==> src/rtl/nivel2_pkg.sv <==
// Shared definitions for the microwave oven controller.
// Holds the controller state encoding, the BCD digit type, the active-low
// seven-segment patterns (bit0 = a ... bit6 = g) and a BCD down-step helper.
package nivel2_pkg;

  typedef enum logic [2:0] {
    ST_IDLE  = 3'd0,
    ST_ENTRY = 3'd1,
    ST_COOK  = 3'd2,
    ST_PAUSE = 3'd3,
    ST_DONE  = 3'd4
  } state_t;

  typedef logic [3:0] bcd_t;

  localparam logic [6:0] SEG_0     = 7'b1000000;
  localparam logic [6:0] SEG_1     = 7'b1111001;
  localparam logic [6:0] SEG_2     = 7'b0100100;
  localparam logic [6:0] SEG_3     = 7'b0110000;
  localparam logic [6:0] SEG_4     = 7'b0011001;
  localparam logic [6:0] SEG_5     = 7'b0010010;
  localparam logic [6:0] SEG_6     = 7'b0000010;
  localparam logic [6:0] SEG_7     = 7'b1111000;
  localparam logic [6:0] SEG_8     = 7'b0000000;
  localparam logic [6:0] SEG_9     = 7'b0010000;
  localparam logic [6:0] SEG_BLANK = 7'b1111111;

  // One BCD digit counted down by one; 0 wraps to 'top' (the caller owns the
  // borrow into the next digit).
  function automatic bcd_t bcd_step_down(input bcd_t d, input bcd_t top);
    return (d == 4'd0) ? top : bcd_t'(d - 4'd1);
  endfunction

endpackage

==> src/rtl/nivel2_microondas_bcd_7seg.sv <==
// bcd_7seg: combinational BCD to active-low seven-segment decoder.
// Ports:
//   bcd  - 4-bit BCD digit; codes above 9 show as a blank digit
//   segs - active-low segments, bit0 = a ... bit6 = g
module bcd_7seg
  import nivel2_pkg::*;
(
  input  logic [3:0] bcd,
  output logic [6:0] segs
);

  always_comb begin
    segs = SEG_BLANK;
    case (bcd)
      4'd0: segs = SEG_0;
      4'd1: segs = SEG_1;
      4'd2: segs = SEG_2;
      4'd3: segs = SEG_3;
      4'd4: segs = SEG_4;
      4'd5: segs = SEG_5;
      4'd6: segs = SEG_6;
      4'd7: segs = SEG_7;
      4'd8: segs = SEG_8;
      4'd9: segs = SEG_9;
      default: segs = SEG_BLANK;
    endcase
  end

endmodule

==> src/rtl/nivel2_microondas.sv <==
// nivel2_microondas: microwave oven controller.
// Keypad time entry as BCD digits {minutes, sec_tens, sec_ones}, countdown
// while cooking, pause/resume, cook-complete flag and a per-second power
// duty window driving the magnetron.
// Ports:
//   clock, reset         - sole clock, synchronous active-high reset
//   key[9:0]             - one-hot keypad, bit n = digit n
//   startn/stopn/clearn  - active-low level buttons
//   door_closed          - 1 = door closed
//   power                - latched power level, POWER_LEVELS-1 = full power
//   sec_ones_segs, sec_tens_segs, min_segs - active-low digit displays
//   blank_digit          - constant blank pattern
//   mag_on, done         - registered magnetron enable / cook-complete flag
//   state_dbg            - current controller state (state_t encoding)
module nivel2_microondas
  import nivel2_pkg::*;
#(
  parameter int TICKS_PER_SEC = 100,
  parameter int MIN_DIGITS    = 1,
  parameter int POWER_LEVELS  = 10
) (
  input  logic                          clock,
  input  logic                          reset,
  input  logic [9:0]                    key,
  input  logic                          startn,
  input  logic                          stopn,
  input  logic                          clearn,
  input  logic                          door_closed,
  input  logic [$clog2(POWER_LEVELS)-1:0] power,
  output logic [6:0]                    sec_ones_segs,
  output logic [6:0]                    sec_tens_segs,
  output logic [7*MIN_DIGITS-1:0]       min_segs,
  output logic [6:0]                    blank_digit,
  output logic                          mag_on,
  output logic                          done,
  output logic [2:0]                    state_dbg
);

  localparam int NDIG = MIN_DIGITS + 2;
  localparam int PW   = $clog2(POWER_LEVELS);
  localparam int TW   = (TICKS_PER_SEC > 1) ? $clog2(TICKS_PER_SEC) : 1;
  localparam logic [TW-1:0] TICK_LAST = TW'(TICKS_PER_SEC - 1);
  localparam logic [PW-1:0] WIN_LAST  = PW'(POWER_LEVELS - 1);

  // Digit index 0 = sec_ones, 1 = sec_tens, 2.. = minutes (LSD first).
  state_t        state_q, state_n;
  bcd_t          dig_q     [NDIG];
  bcd_t          dig_n     [NDIG];
  bcd_t          dig_shift [NDIG];
  bcd_t          dig_dec   [NDIG];
  logic [TW-1:0] tick_q, tick_n;
  logic [PW-1:0] win_q, win_n;
  logic [PW-1:0] pwr_q, pwr_n;
  logic [9:0]    key_q;
  logic          mag_q, mag_n;
  logic          done_q, done_n;

  logic          key_ok;
  bcd_t          key_val;
  logic          time_zero;
  logic          dec_zero;
  logic          borrow;
  logic          can_start;

  // A key is taken only on the cycle it turns exactly one-hot after a cycle
  // of all-zero, so a held key enters once and multi-hot chords are dropped.
  always_comb begin
    key_val = 4'd0;
    for (int i = 0; i < 10; i++) begin
      if (key[i]) key_val = 4'(i);
    end
    key_ok = (key != 10'd0) && ((key & (key - 10'd1)) == 10'd0) && (key_q == 10'd0);
  end

  // Shifted-entry and one-second-decrement candidates for the digit register.
  // sec_tens borrows to 5, every other digit to 9; tens values 6..9 entered
  // from the keypad simply count down.
  always_comb begin
    dig_shift[0] = key_val;
    for (int i = 1; i < NDIG; i++) dig_shift[i] = dig_q[i-1];

    borrow    = 1'b1;
    time_zero = 1'b1;
    dec_zero  = 1'b1;
    for (int i = 0; i < NDIG; i++) begin
      if (borrow) begin
        dig_dec[i] = bcd_step_down(dig_q[i], (i == 1) ? 4'd5 : 4'd9);
        borrow     = (dig_q[i] == 4'd0);
      end else begin
        dig_dec[i] = dig_q[i];
      end
      if (dig_q[i] != 4'd0)   time_zero = 1'b0;
      if (dig_dec[i] != 4'd0) dec_zero  = 1'b0;
    end
  end

  // Next-state logic. Priority: clear > door open > stop > start > key.
  // An open door only acts while cooking (pause) or done (back to idle);
  // elsewhere it just blocks start, so time can be keyed in with the door open.
  always_comb begin
    state_n = state_q;
    for (int i = 0; i < NDIG; i++) dig_n[i] = dig_q[i];
    tick_n    = tick_q;
    win_n     = win_q;
    pwr_n     = pwr_q;
    done_n    = done_q;
    can_start = door_closed && !time_zero;

    if (!clearn) begin
      state_n = ST_IDLE;
      for (int i = 0; i < NDIG; i++) dig_n[i] = 4'd0;
      tick_n  = '0;
      win_n   = '0;
      done_n  = 1'b0;
    end else begin
      case (state_q)
        ST_COOK: begin
          if (!door_closed || !stopn) begin
            state_n = ST_PAUSE;
          end else if (tick_q == TICK_LAST) begin
            tick_n = '0;
            win_n  = (win_q == WIN_LAST) ? '0 : win_q + 1'b1;
            for (int i = 0; i < NDIG; i++) dig_n[i] = dig_dec[i];
            if (dec_zero) begin
              state_n = ST_DONE;
              done_n  = 1'b1;
            end
          end else begin
            tick_n = tick_q + 1'b1;
          end
        end
        ST_DONE: begin
          if (!door_closed) begin
            state_n = ST_IDLE;
            done_n  = 1'b0;
          end else if (stopn && key_ok) begin
            for (int i = 0; i < NDIG; i++) dig_n[i] = dig_shift[i];
            state_n = ST_ENTRY;
            done_n  = 1'b0;
          end
        end
        ST_IDLE, ST_ENTRY, ST_PAUSE: begin
          if (stopn) begin
            if (!startn && (state_q != ST_IDLE) && can_start) begin
              state_n = ST_COOK;
              pwr_n   = power;
              // Resuming from pause keeps the partial second and duty window.
              if (state_q == ST_ENTRY) begin
                tick_n = '0;
                win_n  = '0;
              end
            end else if (key_ok) begin
              for (int i = 0; i < NDIG; i++) dig_n[i] = dig_shift[i];
              if (state_q != ST_PAUSE) state_n = ST_ENTRY;
            end
          end
        end
        default: state_n = ST_IDLE;
      endcase
    end

    // Registered from next-state values so mag_on tracks the state it enters.
    mag_n = (state_n == ST_COOK) && (win_n <= pwr_n);
  end

  always_ff @(posedge clock) begin
    if (reset) begin
      state_q <= ST_IDLE;
      for (int i = 0; i < NDIG; i++) dig_q[i] <= 4'd0;
      tick_q  <= '0;
      win_q   <= '0;
      pwr_q   <= '0;
      key_q   <= 10'd0;
      mag_q   <= 1'b0;
      done_q  <= 1'b0;
    end else begin
      state_q <= state_n;
      for (int i = 0; i < NDIG; i++) dig_q[i] <= dig_n[i];
      tick_q  <= tick_n;
      win_q   <= win_n;
      pwr_q   <= pwr_n;
      key_q   <= key;
      mag_q   <= mag_n;
      done_q  <= done_n;
    end
  end

  logic [6:0] seg_w [NDIG];

  for (genvar g = 0; g < NDIG; g++) begin : g_seg
    bcd_7seg u_seg (
      .bcd  (dig_q[g]),
      .segs (seg_w[g])
    );
  end

  for (genvar m = 0; m < MIN_DIGITS; m++) begin : g_min
    assign min_segs[7*m +: 7] = seg_w[m+2];
  end

  assign sec_ones_segs = seg_w[0];
  assign sec_tens_segs = seg_w[1];
  assign blank_digit   = SEG_BLANK;
  assign mag_on        = mag_q;
  assign done          = done_q;
  assign state_dbg     = state_q;

endmodule

==> config.mk <==
export PLATFORM = asap7
export DESIGN_NAME = nivel2_microondas
export DESIGN_NICKNAME = d
export VERILOG_FILES = /design/src/rtl/nivel2_pkg.sv /design/src/rtl/nivel2_microondas_bcd_7seg.sv /design/src/rtl/nivel2_microondas.sv
export SDC_FILE = /design/constraint.sdc
export NUM_CORES = 1
export LEC_CHECK = 0
export BUFFER_PORTS_ARGS = -buffer_cell BUFx2_ASAP7_75t_R
export CAP_MARGIN = 20
export CORE_MARGIN = 1.2
export CORE_UTILIZATION = 35
export CORNER = TC
export DETAILED_ROUTE_END_ITERATION = 12
export GPL_TIMING_DRIVEN = 0
export PLACE_DENSITY = 0.59
export SLEW_MARGIN = 20
export SYNTH_ARGS = -nofsm -noshare
export SYNTH_HDL_FRONTEND = slang
export SYNTH_SLANG_ARGS = --single-unit
==> constraint.sdc <==
# times in ps, capacitances in fF
create_clock -name clock -period 600 [get_ports clock]
set_clock_uncertainty 20 [all_clocks]
set_input_delay 30 -clock clock [delete_from_list [all_inputs] [get_ports clock]]
set_output_delay 30 -clock clock [all_outputs]
set_load 10 [all_outputs]
* Word-level counts from Yosys, hierarchy flattened
Memories as Yosys holds them, arrays and structs flattened.
Cells that the tools add are included.
** Storage, ports and cells
- Word-level logic and storage cells :: 141
- ROM bits :: 336
- Output and inout bits :: 33
- RAM bits :: 12
- Memories :: 4
- Bits in registers :: 30
** Memories
- (no name shown) :: words 16, bits a word 7, rd ports 1, clocked after memory_dff 0, write ports 0, line nivel2_microondas_bcd_7seg.sv:14 : case (bcd)
- (no name shown) :: words 16, bits a word 7, rd ports 1, clocked after memory_dff 0, write ports 0, line nivel2_microondas_bcd_7seg.sv:14
- (no name shown) :: words 16, bits a word 7, rd ports 1, clocked after memory_dff 0, write ports 0, line nivel2_microondas_bcd_7seg.sv:14
- dig_q :: words 3, bits a word 4, rd ports 3, clocked after memory_dff 0, write ports 3, line nivel2_microondas.sv:47 : bcd_t dig_q [NDIG];
** Operators by class
- Equal/unequal tests :: 15
- $add $sub $neg :: 6
- Mux-type cells :: 71
- $lt $le $gt $ge :: 1
- Reduce and logical (&&, ||, !) cells :: 32
- Bitwise logic cells :: 5
** Operators by type and width (count)
- 4-bit 2-to-1 mux :: 27
- 12-bit 2-to-1 mux :: 8
- 12-bit case mux with 3 select lines :: 1
- 7-bit 2-to-1 mux :: 5
- 3-bit 2-to-1 mux :: 10
- 4-bit nonzero test :: 6
- 10-bit logical NOT :: 2
- 1-bit 2-to-1 mux :: 16
- 7-bit case mux with 2 select lines :: 1
- 4-bit logical NOT :: 3
- 2-bit inequality test, second input constant :: 6
- 4-bit by 1-bit subtractor with 4-bit output, second input constant :: 3
- 10-bit bitwise AND :: 1
- 5-bit AND reduction :: 2
- 10-bit nonzero test :: 1
- 10-bit by 1-bit subtractor with 10-bit output, second input constant :: 1
- 3-bit by 2-bit equality test with 1-bit output, second input constant :: 3
- 3-bit case mux with 3 select lines :: 1
- 4-bit case mux with 2 select lines :: 1
- 7-bit by 1-bit adder with 7-bit output, second input constant :: 1
- 7-bit equality test, second input constant :: 1
- 1-bit logical AND :: 7
- 4-bit by 1-bit adder with 4-bit output, second input constant :: 1
- 4-bit equality test, second input constant :: 1
- other kinds (15) :: 21

* Longest topological paths before layout
Gate-level depths: netlist of the first run.
- Depth after elaboration :: 15
- Gate-level depth with buffers :: 11

* Hierarchy
From an unflattened synthesis of the first run, not the netlist that was laid out.
** Unflattened totals
- Cells, all modules :: 431
- Area total of the unflattened synthesis :: 49.718 um2
** Modules (own cells, without submodules)
- nivel2_microondas :: cells each 356, sequential area each 12.247 um2, area each 41.684 um2, instances 1
- bcd_7seg at g_seg[0].u_seg :: cells each 25, sequential area each 0.000 um2, area each 2.901 um2, instances 1
- bcd_7seg at g_seg[2].u_seg :: cells each 25, sequential area each 0.000 um2, area each 2.872 um2, instances 1
- bcd_7seg at g_seg[1].u_seg :: cells each 25, sequential area each 0.000 um2, area each 2.260 um2, instances 1

* Worst setup path before layout of the first run
OpenSTA, ideal clock, no wires.
- Kind :: register to register
- Start :: register state_q[2], in the netlist state_dbg[2]
- End :: register mag_q, in the netlist mag_on
- Stages on the path, launching flop included :: 10
- Slack :: 229.4 ps
- Library setup time :: 20.6 ps
- Data required time :: 559.4 ps
- Buffers on the path :: 1
- Arrival time :: 330.0 ps
- Cell sequence :: DFFHQNx1 -> BUFx4f -> INVx2 -> OR4x1 -> OR4x1 -> NAND3x1 -> OAI21x1 -> AO221x1 -> AO21x1 -> AOI21x1
** On the way
- Word-level cells in the longest chain between the ends :: 9
- Elaborated cells between the ends (all ways) :: 33
- Those cells by class :: order compare (1); eq/ne (6); mux (20); reduce/logical (6)
** RTL lines
- from (decl) :: line nivel2_microondas.sv:46 : state_t state_q, state_n;
- from (signal assigned) :: line nivel2_microondas.sv:177 : state_q <= state_n;
- 3-bit nonzero test or 3-bit by 2-bit inequality test with 1-bit output (tied branches) :: line nivel2_microondas.sv:144, nivel2_microondas.sv:154
- 1-bit logical AND or 3-bit 2-to-1 mux (tied branches) :: line nivel2_microondas.sv:144, nivel2_microondas.sv:154
- 1-bit logical AND or 3-bit 2-to-1 mux (tied branches) :: line nivel2_microondas.sv:144, nivel2_microondas.sv:152
- 4-bit 2-to-1 mux or 3-bit 2-to-1 mux (tied branches) :: line nivel2_microondas.sv:144 : if (!startn && (state_q != ST_IDLE) && can_start) begin
- 4-bit 2-to-1 mux or 3-bit 2-to-1 mux (tied branches) :: line nivel2_microondas.sv:143 : if (stopn) begin
- 4-bit case mux with 2 select lines (tied with other cells) :: line nivel2_microondas.sv:116 : case (state_q)
- 4-bit 2-to-1 mux or 3-bit 2-to-1 mux (tied branches) :: line nivel2_microondas.sv:109 : if (!clearn) begin
- 4-bit <= comparator or 3-bit by 2-bit equality test with 1-bit output (tied branches) :: line nivel2_microondas.sv:163 : mag_n = (state_n == ST_COOK) && (win_n <= pwr_n);
- 1-bit logical AND * :: line nivel2_microondas.sv:163
- to (signal assigned) :: line nivel2_microondas.sv:183 : mag_q <= mag_n;
- to (decl) :: line nivel2_microondas.sv:55 : logic mag_q, mag_n;
Every way passes the cells marked *; elsewhere a longest branch is shown, timed or not.
A chain may end at the register's enable or synchronous reset.

==> flow_summary.yaml, run 1 <==
outcome:
  status: "completed"
worst_setup_path:
  cp_max_fo: 10
  start_kind: "flip-flop"
  crit_required_ps: 627
  endpoint_kind: "flip-flop"
  crit_type: "flip-flop to flip-flop"
  timing.critical_path.arrival_ps: 410
clocking:
  clock_latency_ps: 59
  clock_tree.buffer_depth: 2
  cts_tree: "done"
  numCtsBuffers: 5
  clkTransAtPathRegs_ps: 28
  root_buffer: "BUFx4"
  htree_levels: 2
  cts.repair.resized: 0
  clock-sinks: 42
finish:
  layout_commonest_cell: "BUFx2"
  fillers: 678
  n_antenna_cell: 0
  final_cell_mix: "BUFx2, AO21x1, DFFHQNx1, INVx1, OA21x2"
  drive_gt1_frac: 0.427
  syn2layout_area_growth_pct: 20.2
  instances_no_fill: 581
  nets: 516
synth:
  ys_warn_count: 2
  synth_seq_cells: 42
  ys_types: 39
  async_flop_share: 0
  synth_comb_area_leader: "compound AO/OA/AOI/OAI gates"
  synth_fa_ha_area_frac: 0
  netlist_area_um2: 47.4
  synth-compound-area-share: 0.324
  synth-seq-area-share: 0.258
  yosys.area_share.simple: 0.303
  synthCells: 412
  synth_xor_area_frac: 0.0101
  yosys_most_used_dff: "DFFHQNx1"
  synth_area_per_cell_um2: 0.115
floorplanning:
  row_count: 42
  core_area_um2: 131
  start_util: 0.362
  die_y_um: 14.0
  die_w_um: 14.0
  dieArea_um2: 197
  io_pins: 53
power:
  power.density_nw_per_um2: 3200
  ir_drop_uv: 1160
  fin_total_pwr_mw: 0.182
  power_leakage_nw: 61.6
route:
  wl_per_cell_um: 1.78
  via_per_inst: 6.61
  first_pass_iters: 4
  totalWireLength_um: 1040
  ant_nets: 0
  drtIter0Drc: 51
  num_vias: 3840
  drc: 0
timing:
  period_needed_ps: 383
  worstMarginPinSlew_ps: 87.2
  fin_setup_tns_ps: 0
  relSlewSlack: 0.727
  drv_slew: 0
  rsz0062_at_grt: "false"
  setup_violations: 0
  fin_crit_sh: 0.638
  timing.fmax_mhz: 2610
  hold_violations: 0
placed_design:
  gp_congestion: 0.549
  io_buffers: 44
  dp_hpwl_um: 781
  dp_cells: 546
min_path:
  hold_class: "input pin to flip-flop"
grt:
  grtUsageTotal: 0.0646
  globalRouteOverflowTotal: 0
  grt_max_degree: 16
  grt_first_pass_wirelength_um: 1680
  grt_pass1_vias: 3649
flow_run:
  drv_cap: 0
[flip-flops by register name, indices dropped and copies added, names as in the netlist]
register / count
dig_q: 12
key_q: 10
tick_q: 7
pwr_q: 4
win_q: 4
state_dbg: 3
done: 1
mag_on: 1
[area by class of cell]
class                   count  area (µm²)  share of cell area
multi-input cells         295        30.2               0.530
well taps                  84        2.45              0.0430
clock buffers               7        1.39              0.0243
repair buffers             71        5.18              0.0908
inverters                  41        1.85              0.0325
clock inverters             1       0.321             0.00563
plain buffers              33        3.08              0.0540
tie cells                   7       0.306             0.00537
flip-flops and latches     42        12.2               0.215
[layer usage]
metal	vias up	global-route usage	routed length (µm)	part of all wire
M1	1605	-	-	-
M6	0	0	0	0
M4	37	0.0159	57	0.055
M7	-	0	0	0
M5	0	0.0183	36	0.035
M3	156	0.131	502	0.49
M2	2042	0.148	438	0.42
[Yosys cell counts, drive strengths merged (2+ instances only)]
cell type / instances / share of area
AND2: 29 / 0.053
AND3: 20 / 0.037
AND4: 9 / 0.020
AND5: 5 / 0.016
AO21: 42 / 0.077
AO221: 8 / 0.025
AOI21: 14 / 0.034
AOI211: 2 / 0.0074
AOI22: 3 / 0.0092
BUF: 33 / 0.065
DFFHQN: 42 / 0.26
INV: 41 / 0.039
NAND2: 23 / 0.042
NAND3: 2 / 0.0068
NOR2: 27 / 0.051
OA21: 34 / 0.073
OA211: 13 / 0.032
OA22: 2 / 0.0061
OAI21: 13 / 0.032
OAI22: 4 / 0.012
OR2: 8 / 0.015
OR3: 17 / 0.031
OR4: 9 / 0.020
OR5: 3 / 0.0074
XNOR2: 3 / 0.010
[kinds of logic (layout without fill, tap and decap cells)]
| kind of cell | Yosys count | in the layout |
|---|---|---|
| flops | 42 | 42 |
| compound gates | 139 | 139 |
| buf+inv | 74 | 153 |
| xor+xnor | 3 | 3 |
| other cells | 1 | 7 |
| simple gates | 153 | 153 |
[power by group]
group	internal [mW]	switching (mW)	leakage [nW]
Combinational	0.00788	0.0101	50.1
Clock	0.0494	0.0317	2.17
Sequential	0.0828	0.000252	9.27
Total	0.140	0.0420	61.6
[stage by stage]
step / utilization / setup WS [ps] / hold slack [ps] / instance area (µm²)
2_1_floorplan: - / 229 / 17.0 / 47.7
3_3_place_gp: 0.407 / 217 / 38.8 / 53.3
3_5_place_dp: 0.407 / 216 / 38.7 / 53.3
4_1_cts: 0.435 / 218 / 2.19 / 57.0
5_1_grt: 0.435 / 206 / 3.62 / 57.0
6_report: 0.435 / 217 / 4.26 / 57.0
[worst max-delay path, cell delays in order (launching register included)]
cell	delay (ps)
DFFHQNx1	67
AND5x2	57
AND4x1	37
BUFx6f	23
AO21x1	19
OA211x2	30
OAI21x1	20
BUFx6f	29
OR3x1	33
OAI21x1	9
OA21x2	23
[worst paths after layout]
| path | from | endpoint | slack, ps | depth (start not counted) |
|---|---|---|---|---|
| worst max-delay path | dig_q[0][3] | dig_q[0][7] | 217 | 10 |
| worst min-delay path | power[0] | pwr_q[0] | 4 | 5 |
| worst max register to register | dig_q[0][3] | dig_q[0][7] | 217 | 10 |
| worst min register to register | pwr_q[2] | pwr_q[2] | 48 | 2 |
[repair_timing]
item,in CTS,in global routing
hold endpoints to repair,15,0
setup buffers,0,0
hold buffers,27,0
Power figures use the tool's default switching activity.
==> inputs of run 2 (changes only) <==
--- a/config.mk
+++ b/config.mk
@@ -12,7 +12,7 @@
 export CORNER = TC
 export DETAILED_ROUTE_END_ITERATION = 12
 export GPL_TIMING_DRIVEN = 0
-export PLACE_DENSITY = 0.59
+export PLACE_DENSITY = 0.61
 export SLEW_MARGIN = 20
 export SYNTH_ARGS = -nofsm -noshare
 export SYNTH_HDL_FRONTEND = slang
==> constraint.sdc (replaced) <==
# times in ps, capacitances in fF
create_clock -name clock -period 316 [get_ports clock]
set_clock_uncertainty 20 [all_clocks]
set_input_delay 15.8 -clock clock [delete_from_list [all_inputs] [get_ports clock]]
set_output_delay 15.8 -clock clock [all_outputs]
set_load 10 [all_outputs]
==> run 2 against run 1 <==
  * Routed wire length increased by 10%
  * First-iteration DRC count increased by 7.8%
  * Non-clock buffer count increased by 67
  * Sequential power increased by 90%
  * Cell count increased by 12%
  * Total power increased by 80%
  * The run now ends with negative setup slack unresolved
  * Cell area increased by 13%
  * Die area unchanged
==> flow_summary.yaml, run 2 (synthesis results as in run 1) <==
worst_setup_path:
  crit_type: "flip-flop to flip-flop"
  cp_max_fo: 7
  r2r_slack_ps: -42
  timing.critical_path.arrival_ps: 384
  endpoint_kind: "flip-flop"
  start_kind: "flip-flop"
  crit_required_ps: 343
power:
  power_leakage_nw: 79.6
  fin_total_pwr_mw: 0.328
  power.density_nw_per_um2: 5110
  ir_drop_uv: 1830
route:
  num_vias: 4278
  via_per_inst: 6.59
  first_pass_iters: 4
  wl_per_cell_um: 1.76
  ant_nets: 0
  drc: 0
  totalWireLength_um: 1140
  drtIter0Drc: 55
outcome:
  violations: "negative setup slack"
  status: "finished with violations"
placed_design:
  dp_slack_ps: -63.4
  io_buffers: 44
  place_area_um2: 53.9
  dp_hpwl_um: 787
  gp_congestion: 0.550
flow_run:
  drv_cap: 0
timing:
  period_needed_ps: 358
  drv_slew: 0
  timing.fmax_mhz: 2800
  setup_violations: 23
  setup_ws_ps: -41.7
  relSlewSlack: 0.720
  rsz0062_at_grt: "true"
  fin_crit_sh: 1.13
  hold_violations: 0
  worstMarginPinSlew_ps: 89.5
clocking:
  clkTransAtPathRegs_ps: 27
  clock-sinks: 42
  htree_levels: 2
  clock_latency_ps: 58
  numCtsBuffers: 5
  root_buffer: "BUFx4"
  cts_tree: "done"
  clock_tree.buffer_depth: 2
finish:
  syn2layout_area_growth_pct: 35.5
  n_antenna_cell: 0
  largest_reg_flops: 12
  largest-register: "dig_q"
  final_cell_mix: "BUFx2, BUFx3, AO21x1, DFFHQNx1, OA21x2"
  nets: 584
  drive_gt1_frac: 0.519
  largest_registers: "dig_q x12, key_q x10, tick_q x7"
  multi_input_area_um2: 30.7
  register_area_um2: 12.3
  fin_util: 0.490
  layout_commonest_cell: "BUFx2"
  fillers: 701
  design_area_um2: 64.3
grt:
  globalRouteOverflowTotal: 0
  grt_pass1_vias: 3989
  grt_max_degree: 15
  grtUsageTotal: 0.0698
  grt_first_pass_wirelength_um: 1810
floorplanning:
  dieArea_um2: 197
  row_count: 42
  die_w_um: 14.0
  core_area_um2: 131
  die_y_um: 14.0
  io_pins: 53
  start_util: 0.362
min_path:
  hold_class: "input pin to flip-flop"
-- run 2: path summary, 6_finish.rpt --
path	start	depth (start not counted)	end
max	state_dbg[1]	8	mag_on
min	clearn	5	mag_on
max reg2reg	state_dbg[1]	8	mag_on
min reg2reg	tick_q[4]	2	tick_q[4]
-- run 2: where the power goes --
part / total, mW / switching (mW) / leakage, nW / internal (mW)
Sequential: 0.158 / 0.000480 / 9.38 / 0.157
Combinational: 0.0376 / 0.0201 / 68.5 / 0.0175
Clock: 0.133 / 0.0575 / 1.75 / 0.0753
-- run 2: repair_timing --
| action | in CTS | in global routing |
|---|---|---|
| cloned | 1 | 1 |
| pin swaps | 26 | 11 |
| setup buffers | 30 | 20 |
| resized for setup | 29 | 26 |
| setup endpoints to repair | 30 | 34 |
| hold buffers | 46 | 0 |
| hold endpoints to repair | 23 | 0 |
-- run 2: area by class of cell --
type,count,area share
plain buffers,31,0.0483
clock buffers,7,0.0179
clock inverters,1,0.00159
inverters,41,0.0343
multi-input cells,295,0.478
flip-flops and latches,42,0.191
well taps,84,0.0381
tie cells,7,0.00476
repair buffers,140,0.185
repair inverters,1,0.00136
-- run 2: layer usage --
metal  vias to the layer above  wire [µm]  global-route usage
M1                        1741          -                   -
M2                        2299        447               0.152
M3                         204        577               0.150
M4                          34         79              0.0163
M5                           0         35              0.0185
M6                           0          0                   0
M7                           -          0                   0
-- run 2: per-stage QoR --
step,std cells,setup TNS (ps),hold WS [ps]
after detailed placement,546,-853,24.7
after floorplan,418,-427,2.83
after global routing,649,-677,6.00
after global placement,546,-827,24.6
final,649,-505,5.21
after CTS,630,-412,4.48
-- run 2: critical path: stages, from the launching register on --
cell and delay [ps]:
DFFHQNx2 79, AND3x1 23, OR3x1 32, OR4x2 54, AO21x1 27, OA211x2 38
AO221x1 35, AO21x1 25, AOI21x1 12
==> inputs of run 3 (changes only) <==
==> constraint.sdc (replaced) <==
# times in ps, capacitances in fF
create_clock -name clock -period 320 [get_ports clock]
set_clock_uncertainty 20 [all_clocks]
set_input_delay 16 -clock clock [delete_from_list [all_inputs] [get_ports clock]]
set_output_delay 16 -clock clock [all_outputs]
set_load 10 [all_outputs]
==> run 3 against run 2 <==
  * The run still ends with negative setup slack unresolved
  * Critical path depth is 1 higher
  * Worst hold slack worse by 2.7 ps
  * Core utilization is 1.2 points lower
  * Maximum frequency is 1.2% higher
  * Non-clock buffer count is 9 lower
  * Via count is 1.6% lower
  * Largest power group unchanged
  * Routed wire length is 2.5% lower
  * Count of clock-buffer cells in the layout stayed put
  * Flip-flop and latch count stayed put
==> flow_summary.yaml, run 3 (synthesis results as in run 1) <==
route:
  wl_per_cell_um: 1.74
  drtIter0Drc: 88
  totalWireLength_um: 1110
  num_vias: 4209
  first_pass_iters: 4
  drc: 0
  via_per_inst: 6.59
  ant_nets: 0
finish:
  largest_registers: "dig_q x12, key_q x10, tick_q x7"
  drive_gt1_frac: 0.503
  final_cell_mix: "BUFx2, AO21x1, DFFHQNx1, BUFx3, OA21x2"
  syn2layout_area_growth_pct: 32.3
  design_area_um2: 62.8
  largest_reg_flops: 12
  layout_commonest_cell: "BUFx2"
  largest-register: "dig_q"
  instances_no_fill: 639
  fillers: 693
  nets: 574
  n_antenna_cell: 0
worst_setup_path:
  path_common_cell: "AO21x1"
  startpoint: "state_dbg[0]"
  timing.critical_path.arrival_ps: 379
  slowest_stage: "DFFHQNx1"
  crit_buf_inv: 1
  start_kind: "flip-flop"
  worstSetupPathDepth: 9
  reg2reg_from: "state_dbg[0]"
  endpoint: "mag_on"
  r2r_cells: 9
  cp_top_family: "compound AO/OA/AOI/OAI gates"
  crit_required_ps: 346
  cp_max_fo: 4
  r2r_slack_ps: -33
  slowest_delay_ps: 60
  crit_type: "flip-flop to flip-flop"
  endpoint_kind: "flip-flop"
  path_cells: "BUFx6f -> AND3x1 -> OR3x1 -> OR4x2 -> AO21x1 -> OA211x2 -> AO221x1 -> AO21x1 -> AOI21x1"
  r2r-end: "mag_on"
min_path:
  hold_class: "input pin to flip-flop"
clocking:
  numCtsBuffers: 5
  clock_latency_ps: 57
  htree_levels: 2
  cts_tree: "done"
  clock_tree.buffer_depth: 2
  clock-sinks: 42
  root_buffer: "BUFx4"
  clkTransAtPathRegs_ps: 25
floorplanning:
  dieArea_um2: 197
  start_util: 0.362
  core_area_um2: 131
  row_count: 42
  die_y_um: 14.0
  die_w_um: 14.0
  io_pins: 53
power:
  seq_power_share: 0.517
  ir_drop_uv: 1980
  power.switching_mw: 0.0731
  power.density_nw_per_um2: 4800
  internal_power_mw: 0.228
  p_clk_frac: 0.360
  power_leakage_nw: 76.0
  netSwitchingFraction: 0.243
  fin_total_pwr_mw: 0.301
  p_comb_frac: 0.123
outcome:
  violations: "negative setup slack"
  status: "finished with violations"
placed_design:
  io_buffers: 44
  dp_hpwl_um: 783
  dp_cells: 546
  place_area_um2: 53.9
  gp_congestion: 0.543
timing:
  hold_violations: 0
  timing.fmax_mhz: 2830
  setup_ws_ps: -33.5
  setup_violations: 22
  rsz0062_at_grt: "true"
  worstMarginPinSlew_ps: 90.9
  fin_crit_sh: 1.10
  period_needed_ps: 353
  drv_slew: 0
  relSlewSlack: 0.716
grt:
  grt_max_degree: 14
  grt_pass1_vias: 3898
  grtUsageTotal: 0.0688
  globalRouteOverflowTotal: 0
  grt_first_pass_wirelength_um: 1790
flow_run:
  drv_cap: 0
run 3: cell count changes in the layout (fill, tap and decap cells not counted), moves of 2 or more:
cell      delta
INVx2        -2
NOR2x2       +2
INVx1        +4
DFFHQNx2     -2
DFFHQNx1     +2
NOR2x1       -2
BUFx2        +4
BUFx3       -11
INVx5        -4
run 3: through the flow:
| step | TNS (ps) | worst slack, ps | util | hold WS, ps |
|---|---|---|---|---|
| after floorplan | -337 | -38.6 | - | 3.03 |
| after global placement | -736 | -58.8 | 0.411 | 24.9 |
| after detailed placement | -758 | -58.7 | 0.411 | 24.6 |
| after CTS | -514 | -35.3 | 0.466 | 0.250 |
| after global routing | -576 | -41.8 | 0.479 | 2.27 |
| final | -419 | -33.5 | 0.479 | 2.49 |
run 3: per-layer routing:
metal  wire, µm  track usage  vias to the layer above
M7            0            0                        -
M6            0            0                        0
M5           31       0.0164                        0
M4           76       0.0161                       34
M3          560        0.147                      189
M2          442        0.152                     2265
M1            -            -                     1721
run 3: worst reg2reg max path, stage delays in order (launching register included):
cell and delay [ps]:
DFFHQNx1 60, BUFx6f 26, AND3x1 18, OR3x1 31, OR4x2 54, AO21x1 28, OA211x2 38, AO221x1 34
AO21x1 25, AOI21x1 12
run 3: cell type report:
class / instances / area (µm²) / share of cell area
buffer: 31 / 3.21 / 0.0511
clock buffer: 7 / 0.919 / 0.0146
clock inverter: 1 / 0.0729 / 0.00116
inverter: 41 / 2.10 / 0.0335
multi-input combinational: 295 / 30.7 / 0.490
sequential: 42 / 12.2 / 0.195
tap: 84 / 2.45 / 0.0390
tie: 7 / 0.306 / 0.00488
timing repair buffer: 131 / 10.7 / 0.171
run 3: worst min-delay path by stage:
stage	startpoint	endpoint	slack, ps	cells after the start
floorplan	key[0]	key_q[0]	3	1
global placement	reset	pwr_q[0]	25	2
detailed placement	reset	pwr_q[2]	25	2
CTS	key[1]	key_q[1]	0.2	4
global route	key[2]	key_q[2]	2	4
finish	key[1]	key_q[1]	2	4
run 3: what timing repair did:
action,in CTS,in global routing
hold buffers,44,0
gates cloned,1,1
pin swaps,19,16
hold endpoints to repair,22,0
setup buffers,27,16
resized for setup,25,22
setup endpoints to repair,27,33
run 3: power groups by stage:
| stage | clock network, mW | logic [mW] | registers (mW) |
|---|---|---|---|
| 3_5_place_dp | 0 | 0.0285 | 0.162 |
| 5_1_grt | 0.113 | 0.0388 | 0.156 |
| 4_1_cts | 0.109 | 0.0365 | 0.156 |
| 2_1_floorplan | 0 | 0.0197 | 0.162 |
| 6_report | 0.109 | 0.0370 | 0.156 |
| 3_3_place_gp | 0 | 0.0283 | 0.162 |
